### src/rtl/max_stream_pkg.sv
// Shared FSM state encoding and compare-mode constants for the max_stream frame reducer.
package max_stream_pkg;

  typedef enum logic [1:0] {
    IDLE  = 2'd0,
    ACCUM = 2'd1,
    HOLD  = 2'd2
  } state_t;

  localparam logic MODE_MAX = 1'b0;
  localparam logic MODE_MIN = 1'b1;

endpackage

### src/rtl/max_stream_cmp.sv
// Strict replace decision: take_b when b beats a (greater for max, less for min); ties keep a.
module max_stream_cmp
  import max_stream_pkg::*;
#(
  parameter int WIDTH  = 4,
  parameter bit SIGNED = 1'b0
) (
  input  logic [WIDTH-1:0] a,
  input  logic [WIDTH-1:0] b,
  input  logic             mode,
  output logic             take_b
);

  logic gt;
  logic lt;

  generate
    if (SIGNED) begin : g_signed
      assign gt = $signed(b) > $signed(a);
      assign lt = $signed(b) < $signed(a);
    end else begin : g_unsigned
      assign gt = b > a;
      assign lt = b < a;
    end
  endgenerate

  assign take_b = (mode == MODE_MIN) ? lt : gt;

endmodule

### src/rtl/max_stream.sv
// Per-frame max/min reducer: result 1 cycle after the closing element, held until out_ready (one bubble per frame).
// Optional out_index output (position of reported element) when MAX_STREAM_INDEX_EN is defined.
module max_stream
  import max_stream_pkg::*;
#(
  parameter int WIDTH   = 4,
  parameter int MAX_LEN = 16,
  parameter bit SIGNED  = 1'b0
) (
  input  logic                         clk,
  input  logic                         reset,
  input  logic                         mode,
  input  logic                         in_valid,
  output logic                         in_ready,
  input  logic [WIDTH-1:0]             in_data,
  input  logic                         in_last,
  output logic                         out_valid,
  input  logic                         out_ready,
  output logic [WIDTH-1:0]             out_value,
  output logic [$clog2(MAX_LEN+1)-1:0] out_count,
  output logic                         out_trunc
`ifdef MAX_STREAM_INDEX_EN
  ,
  output logic [$clog2(MAX_LEN)-1:0]   out_index
`endif
);

  localparam int CW = $clog2(MAX_LEN + 1);
  localparam int IW = $clog2(MAX_LEN);
  localparam logic [CW-1:0] LAST_CNT = CW'(MAX_LEN - 1);

  state_t state;
  logic   mode_q;
  logic   take_b;

  // The result registers double as the running accumulator while the frame is open.
  max_stream_cmp #(
    .WIDTH (WIDTH),
    .SIGNED(SIGNED)
  ) u_cmp (
    .a     (out_value),
    .b     (in_data),
    .mode  (mode_q),
    .take_b(take_b)
  );

  always_ff @(posedge clk) begin
    if (reset) begin
      state     <= IDLE;
      in_ready  <= 1'b1;
      out_valid <= 1'b0;
      out_value <= '0;
      out_count <= '0;
      out_trunc <= 1'b0;
      mode_q    <= MODE_MAX;
`ifdef MAX_STREAM_INDEX_EN
      out_index <= '0;
`endif
    end else begin
      case (state)
        IDLE: begin
          if (in_valid) begin
            out_value <= in_data;
            out_count <= CW'(1);
            out_trunc <= 1'b0;
            mode_q    <= mode;
`ifdef MAX_STREAM_INDEX_EN
            out_index <= '0;
`endif
            if (in_last) begin
              state     <= HOLD;
              in_ready  <= 1'b0;
              out_valid <= 1'b1;
            end else begin
              state <= ACCUM;
            end
          end
        end
        ACCUM: begin
          if (in_valid) begin
            if (take_b) begin
              out_value <= in_data;
`ifdef MAX_STREAM_INDEX_EN
              out_index <= out_count[IW-1:0];
`endif
            end
            out_count <= out_count + CW'(1);
            // Reaching MAX_LEN without in_last force-closes the frame.
            if (in_last || out_count == LAST_CNT) begin
              state     <= HOLD;
              in_ready  <= 1'b0;
              out_valid <= 1'b1;
              out_trunc <= ~in_last;
            end
          end
        end
        HOLD: begin
          if (out_ready) begin
            state     <= IDLE;
            in_ready  <= 1'b1;
            out_valid <= 1'b0;
          end
        end
        default: begin
          state     <= IDLE;
          in_ready  <= 1'b1;
          out_valid <= 1'b0;
        end
      endcase
    end
  end

endmodule

### config.mk
export PLATFORM = ihp-sg13g2
export DESIGN_NAME = max_stream
export DESIGN_NICKNAME = d
export VERILOG_FILES = /design/src/rtl/max_stream_pkg.sv /design/src/rtl/max_stream_cmp.sv /design/src/rtl/max_stream.sv
export SDC_FILE = /design/constraint.sdc
export NUM_CORES = 1
export LEC_CHECK = 0
export BUFFER_PORTS_ARGS = -buffer_cell sg13g2_buf_2
export CORE_MARGIN = 22
export CORE_UTILIZATION = 40
export CTS_CLUSTER_SIZE = 5
export DETAILED_ROUTE_END_ITERATION = 12
export SLEW_MARGIN = 20
export SYNTH_ARGS = -nofsm -noshare
export SYNTH_HDL_FRONTEND = slang
export SYNTH_SLANG_ARGS = --single-unit
export TNS_END_PERCENT = 10
### constraint.sdc
create_clock -name clk -period 2.55 [get_ports clk]
set_clock_uncertainty 0.05 [all_clocks]
set_input_delay 0.255 -clock clk [delete_from_list [all_inputs] [get_ports clk]]
set_output_delay 0.255 -clock clk [all_outputs]
set_load 0.01 [all_outputs]
# [After elaboration in Yosys (flattened, before gate mapping)]
# Index checks and enable logic that the tools add are counted.
[classes] n_eq_ne=9 reduce_logical=9 bitwise_logic=1 muxes=30 add_sub_neg=1 n_lt_le_gt_ge=2
[op_table] op="two-way mux 1 bit" n=14
[op_table] op="two-way mux 4 bit" n=3
[op_table] op="inequality test 2 bit, second input constant" n=6
[op_table] op="AND reduction 4 bit" n=3
[op_table] op="two-way mux 2 bit" n=5
[op_table] op="two-way mux 5 bit" n=2
[op_table] op="case mux 5 bit (2 select lines)" n=1
[op_table] op="case mux 4 bit (2 select lines)" n=1
[op_table] op="case mux 1 bit (3 select lines)" n=2
[op_table] op="case mux 2 bit (3 select lines)" n=1
[op_table] op="adder 5 x 1 -> 5 bit, second input constant" n=1
[op_table] op="== test 5 x 4 -> 1 bit, second input constant" n=1
[op_table] op="AND reduction 5 bit" n=1
[op_table] op="greater-than comparator 4 bit" n=1
[op_table] op="< comparator 4 bit" n=1
[op_table] op="AND reduction 3 bit" n=1
[op_table] op="== test 2 x 1 -> 1 bit, second input constant" n=1
[op_table] op="== test 2 bit, second input constant" n=1
[op_table] op="zero test 2 bit" n=1
[op_table] op="case mux 1 bit (2 select lines)" n=1
[op_table] op="AND reduction 2 bit" n=1
[op_table] op="nonzero test 2 bit" n=1
[op_table] op="logical OR 1 bit" n=1
[op_table] op="inverter 1 bit" n=1
[totals] word_cells=59 input_bits=10 regBits=15 output_inout_bits=12

# [Longest topological paths before layout]
# Gate-level depths: netlist of run 1.
[logic_depth] depth_word=5 mapped_depth=6 ltp_nobuf=5

# [Hierarchy]
# Synthesis of run 1 repeated with hierarchy kept, for this count alone.
[unflattened] cells_unflattened=101 area_unflattened_um2=1520.4
[modules_own_cells] module="max_stream" instances=1 seq_area_each_um2=734.8 area_per_inst_um2=1349.8 cells_per_inst=83
[modules_own_cells] module="max_stream_cmp" instances=1 seq_area_each_um2=0.0 area_per_inst_um2=170.6 cells_per_inst=18

# [Worst setup path after synthesis of run 1]
# OpenSTA, ideal clock, no wires.
[synth_timing] path_type="in2reg" startpoint="input in_data[2]" endpoint="register out_value[0]" path_slack_ns=1.407 setup_time_ns=0.122 arrival_ns=0.971 t_required_ns=2.378 path_buffers=0 cell_stages=5 path_cell_list="nand2b_1 > and2_1 > o21ai_1 > a221oi_1 > mux2_1"
[synth_via] elab_chain_cells=4 elab_cells_between_ends=5 cone_classes="2 x order compare; 1 x eq/ne; 1 x mux; 1 x reduce/logical"
[synth_rtl] item="start, declared" line="max_stream.sv:15" rtl="input logic [WIDTH-1:0] in_data,"
[synth_rtl] item="greater-than comparator 4 bit / < comparator 4 bit (equally long branches)" line="max_stream_cmp.sv:22, max_stream_cmp.sv:23"
[synth_rtl] item="two-way mux 1 bit (*)" line="max_stream_cmp.sv:27" rtl="assign take_b = (mode == MODE_MIN) ? lt : gt;"
[synth_rtl] item="inequality test 2 bit (no source line) (*)"
[synth_rtl] item="AND reduction 4 bit (no source line) (*)"
[synth_rtl] item="end signal, assigned" line="max_stream.sv:63" rtl="out_value <= in_data;"
[synth_rtl] item="end signal, assigned" line="max_stream.sv:82" rtl="out_value <= in_data;"
[synth_rtl] item="end, declared" line="max_stream.sv:19" rtl="output logic [WIDTH-1:0] out_value,"
# Every way passes the cells marked *; elsewhere a longest branch is shown, timed or not.
# A chain may end at the register's enable or synchronous reset.

# [Worst setup path after layout of run 1]
[layout_timing] startpoint="register state[0]" endpoint="register out_value[2]"
[layout_via] elab_chain_cells=3 elab_cells_between_ends=8 cone_classes="4 x eq/ne; 1 x mux; 3 x reduce/logical"
[layout_rtl] item="start, declared" line="max_stream.sv:32" rtl="state_t state;"
[layout_rtl] item="start signal, assigned" line="max_stream.sv:49" rtl="state <= IDLE;"
[layout_rtl] item="start signal, assigned" line="max_stream.sv:71" rtl="state <= HOLD;"
[layout_rtl] item="start signal, assigned" line="max_stream.sv:75" rtl="state <= ACCUM;"
[layout_rtl] item="== test 2 x 1 -> 1 bit / zero test 2 bit (equally long branches)" line="max_stream.sv:60" rtl="case (state)"
[layout_rtl] item="inequality test 2 bit (no source line) / nonzero test 2 bit (equally long branches)"
[layout_rtl] item="AND reduction 4 bit (no source line)"
# Parallel ways exist; a longest one is shown, timed or not.

==> impl_metrics.tcl, run 1 <==
set metrics [dict create \
    outcome "finished, final reports clean" \
    dr.pass1.iters 4 \
    cp.arrival_ps 1350 \
    r2r_slack_ps 1210 \
    cts_hold_buf 0 \
    crit_end "out_value[2]" \
    totalWireLength_um 2900 \
    finalHoldViolCount 0 \
    syn_area_per_cell_um2 15.2 \
    antenna_found_initial 0 \
    ant_nets 0 \
    finalPower_uw 507 \
    powerDensity_nw_per_um2 259 \
    clkSinkCount 15 \
    max_freq_mhz 749 \
    whs_ps 216 \
    setup-violations-final 0 \
    p_leak_uw 0.122 \
    yosysWarnings 1 \
    seqPwrFrac_pct 67.9 \
    clkLatencyLatePin_ps 180 \
    slowest_stage "a221oi_1" \
    seq_area_frac_synth_pct 45.7 \
    cp_num_buf_inv 1 \
    place_hpwl_um 2350 \
    hold_class "in2reg" \
    root_buffer "buf_2" \
    clk_path_buf_depth 2 \
    irDropWorstVdd_mv 1.65 \
    netlist_area_um2 1610 \
    cts_resized 0 \
    slew_headroom_pct 85.2 \
    rows 16 \
    crit_path_max_incr_delay_ps 260 \
    clk_pin_slew_ps 50 \
    taps 0 \
    drv_fanout 0 \
    vias 781 \
    p_sw_share_pct 19.1 \
    p_comb_share_pct 14.1 \
    track_usage_pct 3.92 \
    reg2reg_to "out_value[2]" \
    io_buffers 21 \
    crit_top_cell "a221oi_1" \
    worstMarginPinSlew_ps 370 \
    drc 0 \
    tns_ps 0 \
    rsz0062_at_grt "false" \
    yosysUniqueCellTypes 22 \
    start_kind "register" \
    cts_tree "done" \
    pin_count 22 \
    viasPerCell 5.28 \
    grt_pass1_wl_um 4620 \
    path_depth 6 \
    htree_levels 2 \
    die_height_um 107 \
    drt_iter0_drc 39 \
    crit_path_max_fanout 8 \
    grt_overflow 0 \
    antenna_cells 0 \
    netlist.area_leader.share_pct 45.7 \
    gp_congestion 0.493 \
    drive_gt1_share_pct 18.9 \
    drv_cap 0 \
    ff2ff_path_depth 6 \
    grt_max_degree 9 \
    cts_inserted_buffers 5 \
    p_int_uw 410 \
    critical_path_class "reg2reg" \
    synthTopCellsByArea "dfrbpq_1 (46%), nor2b_1 (6.8%), a21oi_1 (6.2%), mux2_1 (5.6%), a21o_1 (4.7%)" \
    timing.rr.start "state[0]" \
    nets 159 \
    power_switching_uw 97.0 \
    path_cells "buf_1 > and2_1 > a221oi_1 > a22oi_1 > a221oi_1 > mux2_1" \
    crit_required_ps 2560 \
    slew_violations 0 \
    die_w_um 107 \
    synth-seq-cells 15 \
    start_util_pct 42.3 \
    finalCriticalPeriod_ps 1340 \
    dieArea_um2 11500 \
    period_share_pct 52.4 \
    startpoint "state[0]" \
    synthToLayoutAreaGrowth_pct 21.8 \
    routedWlPerCell_um 19.6 \
    synthCells 106 \
    crit_family "compound AO/OA/AOI/OAI gates" \
    grt_pass1_vias 807 \
    critPathCaptureType "register" \
    design.core.area_um2 3800 \
    yosys.area.top_type "dfrbpq_1" \
    postCtsSetupBuffers 0 \
    p_clk_share_pct 18.0 \
]
==> worst min path at each step <==
| stage | startpoint | end | cells past startpoint |
|---|---|---|---|
| global placement | out_trunc | out_trunc | 2 |
| finish | mode | mode_q | 3 |
| global route | mode | mode_q | 3 |
| CTS | mode | mode_q | 3 |
| detailed placement | out_trunc | out_trunc | 2 |
| floorplan | out_trunc | out_trunc | 2 |
==> per-stage QoR <==
step / worst slack [ps] / utilization, % / cell area [µm²] / cells
6_report: 1210 / 51.5 / 1960 / 148
5_1_grt: 1070 / 51.5 / 1960 / 148
4_1_cts: 1210 / 51.5 / 1960 / 148
3_5_place_dp: 1230 / 50.2 / 1910 / 142
3_3_place_gp: 1250 / 50.2 / 1910 / 142
2_1_floorplan: 1410 / - / 1710 / 120
==> power by group through the flow <==
stage,clock network [µW],logic (µW),registers (µW)
after floorplan,0,47.1,349
after global placement,0,71.3,349
after detailed placement,0,71.7,349
after CTS,96.9,72.0,345
after global routing,104,80.0,346
final,91.4,71.5,344
==> cell usage after synthesis <==
library cell and n:
a21oi_1 11, and2_1 2, nand2b_1 6, a21o_1 6, nor3_1 8, nand3b_1 1
inv_1 6, a221oi_1 2, mux2_1 5, a22oi_1 4, nand2_1 3, or2_1 1
nand2b_2 1, dfrbpq_1 15, a21oi_2 1, o21ai_1 6, nor2_1 10, buf_1 3
nand3_1 1, tiehi 1, nor2b_1 12, nand4_1 1
==> area by class of cell <==
type | count | area (µm²)
clock buffers | 5 | 45.4
clock inverters | 1 | 5.44
fillers | 232 | 1840
inverters | 6 | 32.7
multi-input cells | 81 | 813
flip-flops and latches | 15 | 735
tie cells | 15 | 109
repair buffers | 25 | 220
==> worst min-delay path, delay by kind of cell <==
family | cells | cell delay [ps]
buffers and inverters | 1 | 60
AND/OR/NAND/NOR | 1 | 40
AO/OA/AOI/OAI | 1 | 60
==> registers in the layout, summed over array words and instances (netlist names) <==
name / count
in_ready: 1
mode_q: 1
out_count: 5
out_trunc: 1
out_valid: 1
out_value: 4
state: 2
==> cells by family after synthesis <==
logic type / after synthesis / synth area share [%]
flops: 15 / 45.7
compound gates: 30 / 19.7
mux: 5 / 5.64
simple gates: 46 / 25.1
other cells: 1 / 0.451
buf+inv: 9 / 3.38
==> routing by layer <==
| metal | share of wire (%) | GRT usage (%) | routed length [µm] |
|---|---|---|---|
| Metal2 | 53 | 10.2 | 1530 |
| Metal3 | 45 | 6.04 | 1300 |
| Metal4 | 2.2 | 0 | 64 |
| Metal5 | 0 | 0 | 0 |
==> placed cells by master (no fill, tap or decap), types with 2 or more instances in the layout <==
cell type	Yosys	final
a22oi_1	4	4
a21oi_1	11	11
nor3_1	8	8
nor2_1	10	10
buf_1	3	4
a221oi_1	2	2
a21o_1	6	6
inv_1	6	7
dfrbpq_1	15	15
buf_2	0	26
nand2_1	3	3
o21ai_1	6	6
mux2_1	5	5
nand2b_1	6	6
nor2b_1	12	12
and2_1	2	2
tiehi	1	15
(Power assumes the default switching activity.)
==> run 2: changes to the inputs <==
--- a/config.mk
+++ b/config.mk
@@ -5,6 +5,7 @@
 export SDC_FILE = /design/constraint.sdc
 export NUM_CORES = 1
 export LEC_CHECK = 0
+export ABC_AREA = 1
 export BUFFER_PORTS_ARGS = -buffer_cell sg13g2_buf_2
 export CORE_MARGIN = 22
 export CORE_UTILIZATION = 40
==> constraint.sdc (replaced) <==
create_clock -name clk -period 1.15 [get_ports clk]
set_clock_uncertainty 0.05 [all_clocks]
set_input_delay 0.115 -clock clk [delete_from_list [all_inputs] [get_ports clk]]
set_output_delay 0.115 -clock clk [all_outputs]
set_load 0.01 [all_outputs]
==> run 2 against run 1 <==
  * Sequential power grew 130%
  * Count of clock-buffer cells in the layout stayed put
  * Critical endpoint is now out_value[3]
  * Area after synthesis fell by 1.2%
  * Largest power group unchanged
  * Final cell count is 6.8% higher
  * Sequential share of layout area is 0.56 points higher
==> impl_metrics.tcl, run 2 <==
set metrics [dict create \
    outcome "finished, final reports clean" \
    die_height_um 107 \
    cts_tree "done" \
    netlist.area_leader.share_pct 46.2 \
    cp.arrival_ps 1070 \
    fin_ws_ps 111 \
    cts_resized 0 \
    hold_depth 3 \
    reg.largest.list "out_count (5), out_value (4), state (2)" \
    dr.pass1.iters 2 \
    gp_congestion 0.514 \
    irDropWorstVdd_mv 3.35 \
    synth-seq-cells 15 \
    taps 0 \
    top_layer_used "Metal4" \
    crit_path_max_fanout 5 \
    io_buffers 21 \
    place_inst 152 \
    htree_levels 2 \
    worstMarginPinSlew_ps 191 \
    seq_area_frac_synth_pct 46.2 \
    synthToLayoutAreaGrowth_pct 22.4 \
    viasPerCell 4.83 \
    layout_common_cells "buf_2 (26), inv_1 (16), nand2_1 (16), tiehi (15), dfrbpq_1 (12)" \
    postCtsSetupBuffers 0 \
    drv_cap 0 \
    post-synth-top-count-cell "nand2_1" \
    die_w_um 107 \
    nets 169 \
    crit_required_ps 1180 \
    clkSinkCount 15 \
    rows 16 \
    drt_iter0_drc 37 \
    post-route-cell-area_um2 1950 \
    dpl_cell_area_um2 1890 \
    antenna_cells 0 \
    start_util_pct 41.8 \
    grt_max_degree 9 \
    clk_path_buf_depth 2 \
    clkLatencyLatePin_ps 190 \
    antenna_found_initial 0 \
    totalWireLength_um 2780 \
    synth-main-ff-cell "dfrbpq_1" \
    routedWlPerCell_um 17.6 \
    start_kind "register" \
    r2r_slack_ps 110 \
    track_usage_pct 3.95 \
    grt_overflow 0 \
    drc 0 \
    top_register "out_count" \
    fin_cells 158 \
    critical_path_class "reg2reg" \
    crit_path_max_incr_delay_ps 210 \
    largest_reg_flops 5 \
    metal4_length_um 13 \
    clk_pin_slew_ps 50 \
    wl_metal3_um 1230 \
    dieArea_um2 11500 \
    tns_ps 0 \
    holdPathEnd "mode_q" \
    yosysWarnings 1 \
    drive_gt1_share_pct 34.2 \
    critPathCaptureType "register" \
    place_hpwl_um 2280 \
    timing.rr.start "out_value[2]" \
    p_leak_uw 0.123 \
    ant_nets 0 \
    drt-metal2-wl_um 1530 \
    ff2ff_path_depth 9 \
    syn_area_per_cell_um2 13.7 \
    yosys.area.top_type "dfrbpq_1" \
    grt_pass1_vias 826 \
    dp_slack_ps 112 \
    synth_commonest_cells "nand2_1 (16), dfrbpq_1 (15), inv_1 (15)" \
    yosysUniqueCellTypes 18 \
    hold_class "in2reg" \
    cts_inserted_buffers 5 \
    powerDensity_nw_per_um2 625 \
    startpoint "out_value[2]" \
    crit_top_cell "nand2_2" \
    path_cells "nor2_2 > nor2_1 > nand2_2 > nand2_2 > nand2_1 > nand3_1 > nand2_2 > nand2_1 > nor2b_1" \
    cp_num_buf_inv 0 \
    fill_cells 235 \
    synthTopCellsByArea "dfrbpq_1 (46%), nand2_1 (7.3%), nand2_2 (6.2%), a21oi_1 (5.1%), inv_1 (5.1%)" \
    crit_family "simple AND/OR/NAND/NOR gates" \
    reg2reg_to "out_value[3]" \
    slew_violations 0 \
    cts_hold_buf 0 \
    netlist_area_um2 1590 \
    period_share_pct 90.4 \
    drv_fanout 0 \
    slew_headroom_pct 92.4 \
    max_freq_mhz 962 \
    layout_commonest_cell "buf_2" \
    grt_pass1_wl_um 4630 \
    pin_count 22 \
    vias 763 \
    slowest_stage "dfrbpq_2" \
    finalHoldViolCount 0 \
    min-delay-start "mode" \
    rsz0062_at_grt "false" \
    setup-violations-final 0 \
    synthCells 116 \
    finalCriticalPeriod_ps 1040 \
    root_buffer "buf_2" \
    design.core.area_um2 3800 \
]
run 2: changes by cell type after synthesis, moves of 6 or more:
cell / change
nand2_1: +13
inv_1: +9
nand2_2: +9
nor2b_1: -7
nand2b_1: -6
nand3_1: +6
nor2_2: +6
run 2: area by class of cell:
type                       count  area (µm²)  share of cell area (%)
sequential                    15         740                    38.1
tie                           15         109                    5.60
timing repair buffer          22         198                    10.2
clock buffer                   5        45.4                    2.33
clock inverter                 1        5.44                   0.280
inverter                      24         161                    8.30
multi-input combinational     76         686                    35.3
run 2: metrics by stage:
| stage | hold WS, ps | util, % | total power [µW] |
|---|---|---|---|
| after floorplan | 164 | - | 945 |
| after global placement | 233 | 49.7 | 1010 |
| after detailed placement | 239 | 49.7 | 1020 |
| after CTS | 34.9 | 51.0 | 1220 |
| after global routing | 30.7 | 51.1 | 1280 |
| final | 39.9 | 51.1 | 1220 |
run 2: kinds of logic after synthesis:
family	Yosys count	synth area share, %
AOI/OAI and AO/OA	18	11.4
and+or+nand+nor	58	31.7
buffers and inverters	24	10.2
DFF	15	46.2
other	1	0.457
run 2: worst register-to-register path, stage delays in order, from the launching register on:
cell and delay (ps):
dfrbpq_2 210, nor2_2 80, nor2_1 50, nand2_2 40, nand2_2 40, nand2_1 50
nand3_1 190, nand2_2 90, nand2_1 60, nor2b_1 80
run 2: per-layer routing:
layer	vias up	global-route usage, %
Metal1	441	-
Metal3	2	6.17
Metal4	0	0
Metal5	-	0
Metal2	320	10.2
run 2: report_power, final:
group	switching [µW]	internal (µW)
combinational	121	91.1
clock	118	88.4
sequential	28.7	768
total	268	947
run 2: worst max path at each step:
stage                        end  slack [ps]  cells past startpoint
finish              out_value[3]         110                      9
global placement    out_value[3]         130                     10
CTS                 out_value[3]          90                      9
detailed placement  out_value[3]         110                     11
global route            state[1]          10                      8
floorplan           out_value[0]         190                     10
==> run 3: changes to the inputs <==
--- a/config.mk
+++ b/config.mk
@@ -5,7 +5,6 @@
 export SDC_FILE = /design/constraint.sdc
 export NUM_CORES = 1
 export LEC_CHECK = 0
-export ABC_AREA = 1
 export BUFFER_PORTS_ARGS = -buffer_cell sg13g2_buf_2
 export CORE_MARGIN = 22
 export CORE_UTILIZATION = 40
==> run 3 against run 2 <==
  * Global-route usage grew 0.065 points
  * Core utilization grew 3.1 points
  * Largest cell class is now multi-input gates
  * Via count grew 13%
  * Highest routed layer unchanged
==> impl_metrics.tcl, run 3 (same netlist as run 1, synthesis figures left out) <==
set metrics [dict create \
    start_kind "register" \
    path_cells "nand2b_2 > a221oi_1 > a22oi_1 > a221oi_1 > buf_2 > mux2_1" \
    reg2reg_to "out_value[1]" \
    grt_overflow 0 \
    grt_pass1_vias 821 \
    clkLatencyLatePin_ps 180 \
    finalHoldViolCount 0 \
    synthToLayoutAreaGrowth_pct 28.1 \
    period_share_pct 94.5 \
    reg.largest.list "out_count (5), out_value (4), state (2)" \
    dpl_cell_area_um2 1980 \
    post-route-cell-area_um2 2060 \
    tns_ps 0 \
    grt_pass1_wl_um 4810 \
    cp.arrival_ps 1100 \
    clkSinkCount 15 \
    track_usage_pct 4.01 \
    crit_path_max_incr_delay_ps 200 \
    seqPwrFrac_pct 66.0 \
    layout_common_cells "buf_2 (28), tiehi (15), buf_1 (12), nor2b_1 (11), a21oi_1 (11)" \
    critPathCaptureType "register" \
    p_clk_share_pct 18.2 \
    nets 169 \
    worstMarginPinSlew_ps 130 \
    largest_reg_flops 5 \
    clk_path_buf_depth 2 \
    clk_pin_slew_ps 50 \
    timing.rr.start "state[1]" \
    power_switching_uw 229 \
    finalCriticalPeriod_ps 1090 \
    startpoint "state[1]" \
    io_buffers 21 \
    drt_iter0_drc 63 \
    drv_fanout 0 \
    outcome "finished, final reports clean" \
    crit_path_max_fanout 4 \
    die_w_um 107 \
    cts_hold_buf 0 \
    gp_congestion 0.491 \
    p_leak_uw 0.116 \
    critical_path_class "reg2reg" \
    crit_end "out_value[1]" \
    powerDensity_nw_per_um2 560 \
    rows 16 \
    ff2ff_path_depth 6 \
    pin_count 22 \
    drc 0 \
    slew_headroom_pct 94.8 \
    crit_required_ps 1160 \
    viasPerCell 5.45 \
    slowest_stage "dfrbpq_2" \
    htree_levels 2 \
    irDropWorstVdd_mv 4.11 \
    setup-violations-final 0 \
    grt_max_degree 9 \
    crit_top_cell "a221oi_1" \
    cts_inserted_buffers 5 \
    start_util_pct 42.3 \
    antenna_found_initial 0 \
    p_sw_share_pct 19.8 \
    die_height_um 107 \
    slew_violations 0 \
    vias 861 \
    drv_cap 0 \
    dieArea_um2 11500 \
    cts_tree "done" \
    taps 0 \
    ant_nets 0 \
    p_int_uw 925 \
    routedWlPerCell_um 19.6 \
    max_freq_mhz 920 \
    p_comb_share_pct 15.8 \
    antenna_cells 0 \
    drive_gt1_share_pct 24.1 \
    design.core.area_um2 3800 \
    totalWireLength_um 3090 \
    place_hpwl_um 2450 \
    layout_commonest_cell "buf_2" \
    r2r_slack_ps 60 \
    dr.pass1.iters 4 \
    fill_cells 221 \
    hold_class "in2reg" \
    top_register "out_count" \
    root_buffer "buf_2" \
]
run 3: changes by cell type in the layout (fill, tap and decap cells not counted), moves of 5 or more:
cell	delta
buf_1	+11
inv_1	-9
inv_2	-5
mux2_1	+5
nand2_1	-13
nand2_2	-9
nand2b_1	+5
nand3_1	-6
nor2_2	-6
nor2b_1	+6
run 3: worst max-delay path: cells and delay by family, from the launching register on:
| kind | cells | cell delay (ps) |
|---|---|---|
| AO/OA/AOI/OAI | 3 | 300 |
| buffers and inverters | 1 | 140 |
| flip-flops | 1 | 200 |
| multiplexers | 1 | 160 |
| AND/OR/NAND/NOR | 1 | 120 |
run 3: metrics by stage:
step / instances / hold slack (ps) / utilization, % / worst slack (ps) / total power [µW]
finish: 158 / 54.2 / 54.2 / 63.1 / 1150
global route: 158 / 49.2 / 54.2 / -3.35 / 1200
CTS: 158 / 48.3 / 53.5 / 13.7 / 1150
detailed placement: 152 / 227 / 52.1 / 22.2 / 946
global placement: 152 / 225 / 52.1 / 52.7 / 942
floorplan: 120 / 179 / - / 31.4 / 877
run 3: layout make-up:
class                   instances  area [µm²]  area share, %
clock inverters                 1        5.44          0.264
clock buffers                   5        45.4           2.20
tie cells                      15         109           5.28
repair buffers                 35         296           14.3
inverters                       6        32.7           1.58
multi-input cells              81         829           40.2
flip-flops and latches         15         744           36.1
run 3: power by group through the flow:
stage                     sequential (µW)  clock, µW  combinational (µW)
final                                 762        210                 183
after global routing                  765        233                 204
after CTS                             758        216                 178
after detailed placement              768          0                 177
after global placement                767          0                 175
after floorplan                       773          0                 104
run 3: what timing repair did:
action	4_1_cts	5_1_grt
hold endpoints to repair	0	0
endpoints found under the setup margin	0	9
setup buffers	0	0
resized for setup	0	9
run 3: worst min-delay path by stage:
stage               from   endpoint  slack (ps)  depth (start not counted)
2_1_floorplan       mode     mode_q         180                          2
3_3_place_gp   out_trunc  out_trunc         230                          2
3_5_place_dp   out_trunc  out_trunc         230                          2
4_1_cts             mode     mode_q          50                          3
5_1_grt             mode     mode_q          50                          3
6_report            mode     mode_q          50                          3
run 3: routing by layer:
metal | vias to the layer above | track usage (%) | wire length, µm
Metal5 | - | 0 | 0
Metal4 | 0 | 0 | 72
Metal3 | 20 | 5.75 | 1320
Metal2 | 375 | 11.0 | 1700
Metal1 | 466 | - | -
